### config.mk
export PLATFORM = asap7
export DESIGN_NAME = dbu_ctrl
export DESIGN_NICKNAME = d
export VERILOG_FILES = /design/src/rtl/dbu_ctrl.sv
export SDC_FILE = /design/constraint.sdc
export NUM_CORES = 1
export LEC_CHECK = 0
export ABC_CLOCK_PERIOD_IN_PS = 212
export BUFFER_PORTS_ARGS = -buffer_cell BUFx2_ASAP7_75t_R
export CAP_MARGIN = 20
export CELL_PAD_IN_SITES_DETAIL_PLACEMENT = 0
export CELL_PAD_IN_SITES_GLOBAL_PLACEMENT = 2
export CORE_MARGIN = 1
export CORE_UTILIZATION = 30
export CORNER = BC
export CTS_BUF_LIST = BUFx16f_ASAP7_75t_R
export CTS_CLUSTER_SIZE = 10
export DETAILED_ROUTE_END_ITERATION = 8
export MAX_ROUTING_LAYER = M5
export PLACE_DENSITY_LB_ADDON = 0.2
export SYNTH_ARGS = -nofsm -noshare
export SYNTH_HDL_FRONTEND = slang
export SYNTH_SLANG_ARGS = --single-unit
### constraint.sdc
# times in ps, capacitances in fF
create_clock -name clk -period 212 [get_ports clk]
set_clock_uncertainty 15 [all_clocks]
set_input_delay 21.2 -clock clk [delete_from_list [all_inputs] [get_ports clk]]
set_output_delay 21.2 -clock clk [all_outputs]
set_load 2 [all_outputs]
### src/rtl/dbu_ctrl.sv
// -----------------------------------------------------------------------------
// dbu_ctrl - debug unit between the board buttons/switches and the CPU debug port.
//
// Gates CPU progress through a clock-enable (continuous run or single step),
// drives the CPU debug selects and registers the CPU debug read data for the
// 7-segment display and the LEDs.
//
// Ports
//   clk, rst        system clock (rising edge), synchronous active-high reset
//   succ            switch, 1 = continuous run
//   step/inc/dec    buttons: single step, next / previous debug address
//   m_rf            switch, 1 = data-memory view, 0 = register-file view
//   sel[2:0]        switch, 0 = mem/RF view, 1..7 = CPU internal view
//   run             CPU clock-enable
//   m_rf_addr[15:0] debug address (byte address in mem view, index in RF view)
//   i_sel[2:0]      internal-view select to the CPU
//   m_data, rf_data, o_sel_data [31:0], status[15:0]   CPU debug read data
//   disp_data[31:0] registered display value
//   led[15:0]       registered LED value
//
// Optional feature, macro DBU_BREAKPOINT_EN:
//   adds pc_in[31:0], bp_addr[31:0], bp_valid and a HALT state. A PC match while
//   running drops run in the same cycle and parks the FSM in HALT; led[15]
//   flags HALT in the mem/RF view.
// -----------------------------------------------------------------------------
module dbu_ctrl #(
    parameter int DEBOUNCE_CYCLES = 16,
    parameter int MEM_BYTES       = 1024,
    parameter int RF_DEPTH        = 32
) (
    input  logic        clk,
    input  logic        rst,
    input  logic        succ,
    input  logic        step,
    input  logic        inc,
    input  logic        dec,
    input  logic        m_rf,
    input  logic [2:0]  sel,
    output logic        run,
    output logic [15:0] m_rf_addr,
    output logic [2:0]  i_sel,
    input  logic [31:0] m_data,
    input  logic [31:0] rf_data,
    input  logic [31:0] o_sel_data,
    input  logic [15:0] status,
`ifdef DBU_BREAKPOINT_EN
    input  logic [31:0] pc_in,
    input  logic [31:0] bp_addr,
    input  logic        bp_valid,
`endif
    output logic [31:0] disp_data,
    output logic [15:0] led
);

    localparam int CNT_W = (DEBOUNCE_CYCLES > 1) ? $clog2(DEBOUNCE_CYCLES) : 1;
    // Byte addresses stay word aligned, so the mem mask also clears bits [1:0].
    localparam logic [15:0] MEM_MASK = 16'(MEM_BYTES - 1) & 16'hFFFC;
    localparam logic [15:0] RF_MASK  = 16'(RF_DEPTH - 1);

    typedef enum logic [2:0] {
        S_IDLE = 3'd0,
        S_RUN  = 3'd1,
        S_STEP = 3'd2,
`ifdef DBU_BREAKPOINT_EN
        S_WAIT = 3'd3,
        S_HALT = 3'd4
`else
        S_WAIT = 3'd3
`endif
    } state_t;

    // Button bit order: [0] step, [1] inc, [2] dec.
    logic [2:0]       btn_s1_q, btn_s2_q;
    logic [2:0]       filt_q, filt_d, filt_prev_q;
    logic [2:0]       pulse_s;
    logic [CNT_W-1:0] cnt_q [3];
    logic [CNT_W-1:0] cnt_d [3];
    // Switch bit order: [0] succ, [1] m_rf.
    logic [1:0]       sw_s1_q, sw_s2_q;
    logic             m_rf_prev_q;
    logic             succ_s, m_rf_s, m_rf_chg_s;

    state_t           state_q, state_d;
    logic             run_s;
    logic [15:0]      addr_q, addr_d;
    logic [2:0]       i_sel_q, i_sel_d;
    logic [31:0]      disp_q, disp_d;
    logic [15:0]      led_q, led_d;

    assign succ_s     = sw_s2_q[0];
    assign m_rf_s     = sw_s2_q[1];
    assign m_rf_chg_s = m_rf_s ^ m_rf_prev_q;
    assign pulse_s    = filt_q & ~filt_prev_q;

    // Input synchronisers, debounce state and edge-detect history.
    always_ff @(posedge clk) begin
        if (rst) begin
            btn_s1_q    <= 3'b000;
            btn_s2_q    <= 3'b000;
            filt_q      <= 3'b000;
            filt_prev_q <= 3'b000;
            sw_s1_q     <= 2'b00;
            sw_s2_q     <= 2'b00;
            m_rf_prev_q <= 1'b0;
            for (int b = 0; b < 3; b++) begin
                cnt_q[b] <= '0;
            end
        end else begin
            btn_s1_q    <= {dec, inc, step};
            btn_s2_q    <= btn_s1_q;
            filt_q      <= filt_d;
            filt_prev_q <= filt_q;
            sw_s1_q     <= {m_rf, succ};
            sw_s2_q     <= sw_s1_q;
            m_rf_prev_q <= m_rf_s;
            for (int b = 0; b < 3; b++) begin
                cnt_q[b] <= cnt_d[b];
            end
        end
    end

    // Debounce: count consecutive samples that disagree with the filtered level.
    always_comb begin
        filt_d = filt_q;
        for (int b = 0; b < 3; b++) begin
            cnt_d[b] = '0;
            if (btn_s2_q[b] != filt_q[b]) begin
                if (cnt_q[b] == CNT_W'(DEBOUNCE_CYCLES - 1)) begin
                    filt_d[b] = btn_s2_q[b];
                    cnt_d[b]  = '0;
                end else begin
                    cnt_d[b] = cnt_q[b] + CNT_W'(1);
                end
            end else begin
                cnt_d[b] = '0;
            end
        end
    end

    // FSM state register.
    always_ff @(posedge clk) begin
        if (rst) begin
            state_q <= S_IDLE;
        end else begin
            state_q <= state_d;
        end
    end

    // FSM next state and CPU clock-enable.
    always_comb begin
        state_d = state_q;
        run_s   = 1'b0;
        case (state_q)
            S_IDLE: begin
                if (succ_s) begin
                    state_d = S_RUN;
                end else if (pulse_s[0]) begin
                    state_d = S_STEP;
                end else begin
                    state_d = S_IDLE;
                end
            end
            S_RUN: begin
                run_s = 1'b1;
`ifdef DBU_BREAKPOINT_EN
                if (bp_valid && (pc_in == bp_addr)) begin
                    run_s   = 1'b0;
                    state_d = S_HALT;
                end else if (!succ_s) begin
                    state_d = S_IDLE;
                end else begin
                    state_d = S_RUN;
                end
`else
                if (!succ_s) begin
                    state_d = S_IDLE;
                end else begin
                    state_d = S_RUN;
                end
`endif
            end
            S_STEP: begin
                run_s   = 1'b1;
                state_d = S_WAIT;
            end
            S_WAIT: begin
                // Held button: stay here until the filtered level falls.
                if (!filt_q[0]) begin
                    state_d = S_IDLE;
                end else begin
                    state_d = S_WAIT;
                end
            end
`ifdef DBU_BREAKPOINT_EN
            S_HALT: begin
                if (!succ_s) begin
                    state_d = S_IDLE;
                end else begin
                    state_d = S_HALT;
                end
            end
`endif
            default: begin
                state_d = S_IDLE;
            end
        endcase
    end

    // Debug address: a view change wins over inc/dec; coincident inc+dec cancel.
    always_comb begin
        addr_d = addr_q;
        if (m_rf_chg_s) begin
            addr_d = 16'd0;
        end else if ((sel == 3'd0) && (pulse_s[1] != pulse_s[2])) begin
            if (pulse_s[1]) begin
                addr_d = m_rf_s ? ((addr_q + 16'd4) & MEM_MASK) : ((addr_q + 16'd1) & RF_MASK);
            end else begin
                addr_d = m_rf_s ? ((addr_q - 16'd4) & MEM_MASK) : ((addr_q - 16'd1) & RF_MASK);
            end
        end else begin
            addr_d = addr_q;
        end
    end

    // Display and LED selection.
    always_comb begin
        i_sel_d = 3'd0;
        disp_d  = 32'd0;
        led_d   = 16'd0;
        if (sel == 3'd0) begin
            i_sel_d = 3'd0;
            disp_d  = m_rf_s ? m_data : rf_data;
`ifdef DBU_BREAKPOINT_EN
            led_d   = {addr_q[15] | (state_q == S_HALT), addr_q[14:0]};
`else
            led_d   = addr_q;
`endif
        end else begin
            i_sel_d = sel;
            disp_d  = o_sel_data;
            led_d   = status;
        end
    end

    // Output registers.
    always_ff @(posedge clk) begin
        if (rst) begin
            addr_q  <= 16'd0;
            i_sel_q <= 3'd0;
            disp_q  <= 32'd0;
            led_q   <= 16'd0;
        end else begin
            addr_q  <= addr_d;
            i_sel_q <= i_sel_d;
            disp_q  <= disp_d;
            led_q   <= led_d;
        end
    end

    assign run       = run_s;
    assign m_rf_addr = addr_q;
    assign i_sel     = i_sel_q;
    assign disp_data = disp_q;
    assign led       = led_q;

endmodule

==> impl_metrics.ini, run 1 <==
[status]
run_status = completed

[sta]
min_period_over_period_pct = 91.2
slew_headroom_pct = 76.1
tightest_slew_ps = 76.5
rsz0062_at_grt = no
setup-violations-final = 0
hold_ws_ps = 1.37
period_needed_ps = 193
setup_tns_ps = 0
slew_viol_final = 0
finalHoldViolCount = 0
fmax_mhz = 5170

[drt]
routedWlPerCell_um = 1.89
drtAntennaViolNets = 0
drtIter0Drc = 82
firstDrtPassIters = 3
vias = 5017
drc = 0
routed_wl_um = 1590
viasPerCell = 5.97

[clock_tree]
cts.sinks = 92
tritoncts = built
ctsRootBufferMaster = BUFx16f
ctsResizeCount = 0
clk_pin_slew_ps = 11
cts_buffers = 9
postCtsSetupRepairBufs = 0
clockBufferDepth = 2
clk_latency_ps = 38
htreeDepth = 3

[worst_setup_path]
critPathCaptureType = register
rr_startpoint = m_rf_addr[5]
slowest_stage = DFFHQNx1
crit_path_frequent_cell = OR5x1
slowest_delay_ps = 41
timing.rr.end = m_rf_addr[9]
cp_max_fo = 3
required_ps = 223
reg2reg_slack_ps = 19
cp.arrival_ps = 204
r2r_cells = 5
path_cells = OR4x1 -> OR5x1 -> OA21x2 -> OR5x1 -> OAI21x1
worstSetupPathType = register to register
cp-start-kind = register

[place]
placedCellCount = 777
hpwl_um = 1170
port_buffers = 183
gp_congestion = 0.562

[synth]
yosysWarningCount = 2
yosys-top-cells-area = DFFHQNx1, AND2x2, OA211x2, AO21x1, OR2x2
syn_area_per_cell_um2 = 0.125
syn-cell-area_um2 = 62.4
ys_seq_elements = 92
synth_top_area_share_pct = 43.0
synthCells = 500
yosysSeqAreaShare_pct = 43.0
synth_top_area_cell = DFFHQNx1
ys_types = 34

[floorplanning]
start_util_pct = 30.3
core_um2 = 206
std_cell_rows = 53
ios = 190
die-area_um2 = 270
die_w_um = 16.4
die_h_um = 16.4

[pwr]
p_leak_nw = 56.1
p_per_area_nw_per_um2 = 19400
vdd_drop_max_mv = 5.48

[flow_run]
maxCapViolations = 0

[grt]
gr-total-overflow = 0
grt_pass1_wl_um = 2450
grt_use_total_pct = 9.34
grt_pass1_vias = 5155
grt_max_degree = 60

[final_layout]
antenna_cells = 0
final_nets = 853
final_util_pct = 41.4
syn_to_final_growth_pct = 36.3
drive_gt1_share_pct = 58.8
final_cells = 841

[worst_hold_path]
hp-start = status[13]
hold_depth = 4
hold_end = led[13]
min_path_type = primary input to register
## placed cells by master, fill, tap and decap left out, types with 6 or more instances in the layout
master / count
BUFx2: 232
TIELOx1: 6
AND2x2: 65
INVx1: 71
OR2x2: 37
OAI21x1: 9
NOR2x1: 15
AO21x1: 50
NAND2x1: 9
OA211x2: 42
OA21x2: 8
XOR2x2: 8
BUFx16f: 10
DFFHQNx1: 92
AND3x1: 23
BUFx3: 17
OR3x1: 9
## kinds of logic (layout without fill, tap and decap cells)
family,count (synthesis),after routing,share of synthesized area (%)
buf+inv,108,338,9.75
compound gates,116,116,19.5
flops,92,92,43.0
other cells,1,6,0.0701
simple gates,172,172,24.8
xor+xnor,11,11,2.85
## worst max-delay path: cells and delay by family (launching register included)
kind / cells / cell delay (ps)
AOI/OAI and AO/OA: 2 / 22
DFF: 1 / 41
and+or+nand+nor: 3 / 103
## Yosys cell counts (all sizes together)
library cell and instances:
OA21 8, DFFHQN 92, OAI21 9, OR5 2
TIELO 1, INV 72, OA211 42, AOI221 1
XNOR2 3, NAND3 1, AND3 23, OR2 38
NAND2 9, AND5 2, AND4 6, AO211 1
NOR2 15, AO32 4, BUF 36, OR4 1
AND2 65, NOR3 1, XOR2 8, OR3 9
OAI22 1, AO21 50
## how the worst max path moves through the flow
stage	to	start	cells past startpoint	slack [ps]
after global routing	m_rf_addr[9]	m_rf_addr[5]	5	16
after CTS	m_rf_addr[9]	m_rf_addr[5]	5	19
after detailed placement	m_rf_addr[7]	m_rf_addr[5]	6	18
final	m_rf_addr[9]	m_rf_addr[5]	5	19
after global placement	m_rf_addr[7]	m_rf_addr[5]	6	19
after floorplan	m_rf_addr[9]	m_rf_addr[5]	6	11
## registers in the layout (all words and copies together) (netlist names)
name         flops
cnt_q           12
btn_s2_q         3
btn_s1_q         3
filt_prev_q      3
state_q          2
sw_s2_q          2
i_sel            3
m_rf_prev_q      1
m_rf_addr       10
sw_s1_q          2
led             16
disp_data       32
filt_q           3
## per-layer routing
metal / vias to the layer above / routed length (um) / track usage, % / share of wire, %
M1: 2077 / - / - / -
M2: 2547 / 630 / 15.9 / 40
M3: 285 / 682 / 13.3 / 43
M4: 108 / 157 / 2.72 / 9.9
M5: 0 / 117 / 3.49 / 7.4
M6: 0 / 0 / - / 0
M7: - / 0 / - / 0
## final cells by class
cell class                 instances  area, um2
multi-input combinational        299       29.4
timing repair buffer             251       18.7
sequential                        92       26.8
clock buffer                      10       3.21
inverter                          72       3.19
tie                                6      0.262
fill                            1042        121
clock inverter                     5      0.335
tap                              106       3.09
## per-stage QoR
step / total power, mW / cell area [um2] / setup slack, ps
global placement: 0.933 / 77.9 / 18.8
finish: 1.65 / 85.0 / 18.7
detailed placement: 0.933 / 77.9 / 18.1
floorplan: 0.847 / 62.6 / 11.1
CTS: 1.66 / 84.8 / 19.2
global route: 1.69 / 85.0 / 15.9
## power by group
group,switching [mW],internal (mW),total [mW],leakage [nW]
logic,0.0940,0.149,0.243,37.8
clock network,0.275,0.437,0.713,3.47
registers,0.00972,0.681,0.691,14.9
## timing repair
item	in CTS	in global routing
hold buffers	46	3
setup endpoints to repair	0	0
hold endpoints to repair	39	3
(Power assumes the default switching activity.)
==> inputs of run 2 (changes only) <==
MAX_ROUTING_LAYER = default   (was M5)
==> run 2 against run 1 <==
Against the previous run:
- maximum frequency rose by 0.34%
- via count is 1.8% higher
- global-route usage decreased by 2.1 points
- non-clock buffer count increased by 10
- largest cell class unchanged
- cell area up 0.94%
- critical path depth stayed put
- combinational power increased by 2%
- power is 1.2% lower
- critical path type unchanged
- largest power group is now sequential cells
- die area unchanged
- sequential share of layout area down 0.29 points
- sequential power about the same
- setup slack gained 0.65 ps
- highest routed layer unchanged
==> impl_metrics.ini, run 2 (synthesized netlist as in run 1, its figures left out) <==
[worst_setup_path]
required_ps = 223
path_cells = OR4x1 -> OR5x1 -> OA21x2 -> OR5x1 -> OAI21x1
path_buf_inv = 0
rr_startpoint = m_rf_addr[5]
cpLargestDelayFamily = simple AND/OR/NAND/NOR gates
slowest_delay_ps = 41
cp-start-kind = register
worstSetupPathType = register to register
reg2reg_slack_ps = 19
critPathCaptureType = register
cp.arrival_ps = 204
r2r_cells = 5
crit_path_frequent_cell = OR5x1
slowest_stage = DFFHQNx1
cp_max_fo = 3
timing.rr.end = m_rf_addr[9]

[clock_tree]
clockBufferDepth = 2
cts.sinks = 92
clk_pin_slew_ps = 10
ctsRootBufferMaster = BUFx16f
postCtsSetupRepairBufs = 0
cts_buffers = 9
clk_latency_ps = 38
htreeDepth = 3
tritoncts = built

[pwr]
totalPowerFinal_mw = 1.63
p_leak_nw = 56.4
vdd_drop_max_mv = 6.49
p_per_area_nw_per_um2 = 18900

[final_layout]
syn_to_final_growth_pct = 37.6
drive_gt1_share_pct = 59.4
layout.cells.most_common = BUFx2
antenna_cells = 0
final_nets = 863
final_cell_mix = BUFx2, DFFHQNx1, INVx1, AND2x2, AO21x1
nFillCells = 1051
largest_register_ffs = 32

[grt]
grt_pass1_vias = 5134
grt_pass1_wl_um = 2450
grt_max_degree = 60
gr-total-overflow = 0
grt_use_total_pct = 7.23

[sta]
rsz0062_at_grt = no
slew_viol_final = 0
period_needed_ps = 193
setup-violations-final = 0
slew_headroom_pct = 72.5
fmax_mhz = 5190
min_period_over_period_pct = 90.9
tightest_slew_ps = 87.9
finalHoldViolCount = 0
setup_tns_ps = 0

[drt]
viasPerCell = 5.99
drtIter0Drc = 106
wl_m3_um = 685
drc = 0
routedWlPerCell_um = 1.89
wl_m4_um = 160
drtAntennaViolNets = 0
vias = 5106
firstDrtPassIters = 4
m2_length_um = 636
routed_wl_um = 1610

[floorplanning]
ios = 190
die_w_um = 16.4
std_cell_rows = 53
die_h_um = 16.4
die-area_um2 = 270
core_um2 = 206
start_util_pct = 30.3

[status]
run_status = completed

[place]
port_buffers = 183
gp_congestion = 0.539
hpwl_um = 1180

[worst_hold_path]
hold_depth = 3
min_path_type = primary input to register
hold_end = disp_data[4]
hp-start = m_data[4]

[flow_run]
maxCapViolations = 0
## run 2: cell count changes in the layout (fill, tap and decap cells not counted)
cell / delta
INVx2: +1
BUFx2: +10
CKINVDCx5p33: +1
INVx5: -1
BUFx16f: -1
INVx6: +1
## run 2: worst min-delay path, stage by stage
cell and delay, ps:
BUFx2 10, AO21x1 13, OA211x2 21
## run 2: routing by layer
metal	up-vias	track usage, %	part of all wire [%]
M5	0	3.71	7.9
M7	-	0	0
M1	2098	-	-
M4	115	2.79	9.9
M3	305	13.2	42
M2	2588	16.0	39
M6	0	0	0
## run 2: through the flow
step	cells	setup slack (ps)	utilization, %	cell area, um2	hold slack, ps
2_1_floorplan	505	11.1	-	62.6	6.21
3_3_place_gp	777	18.8	37.9	77.9	18.0
3_5_place_dp	777	18.5	37.9	77.9	18.3
4_1_cts	845	18.5	41.5	85.3	0.0194
5_1_grt	852	13.9	41.8	85.8	0.0474
6_report	852	19.4	41.8	85.8	2.47
## run 2: worst max path at each step
stage / slack, ps / cells after the start / from / to
finish: 19 / 5 / m_rf_addr[5] / m_rf_addr[9]
floorplan: 11 / 6 / m_rf_addr[5] / m_rf_addr[9]
global route: 14 / 5 / filt_q[1] / m_rf_addr[1]
CTS: 18 / 5 / m_rf_addr[5] / m_rf_addr[9]
global placement: 19 / 6 / m_rf_addr[5] / m_rf_addr[7]
detailed placement: 19 / 6 / m_rf_addr[5] / m_rf_addr[7]
## run 2: layout make-up
| type | instances | area (um2) | share of cell area, % |
|---|---|---|---|
| clock buffers | 9 | 2.89 | 3.36 |
| clock inverters | 7 | 0.729 | 0.849 |
| inverters | 72 | 3.19 | 3.72 |
| multi-input cells | 299 | 29.4 | 34.3 |
| flip-flops and latches | 92 | 26.8 | 31.3 |
| well taps | 106 | 3.09 | 3.60 |
| tie cells | 6 | 0.262 | 0.306 |
| repair buffers | 261 | 19.4 | 22.6 |
## run 2: what timing repair did
action                                 CTS  global route
resized for setup                        0             0
endpoints found under the hold margin   44             7
hold buffers                            52             7
## run 2: where the power goes
group	internal [mW]	leakage [nW]	switching [mW]	total, mW
Combinational	0.152	38.2	0.0958	0.248
Clock	0.402	3.29	0.286	0.687
Sequential	0.681	14.9	0.00979	0.691
Total	1.24	56.4	0.391	1.63
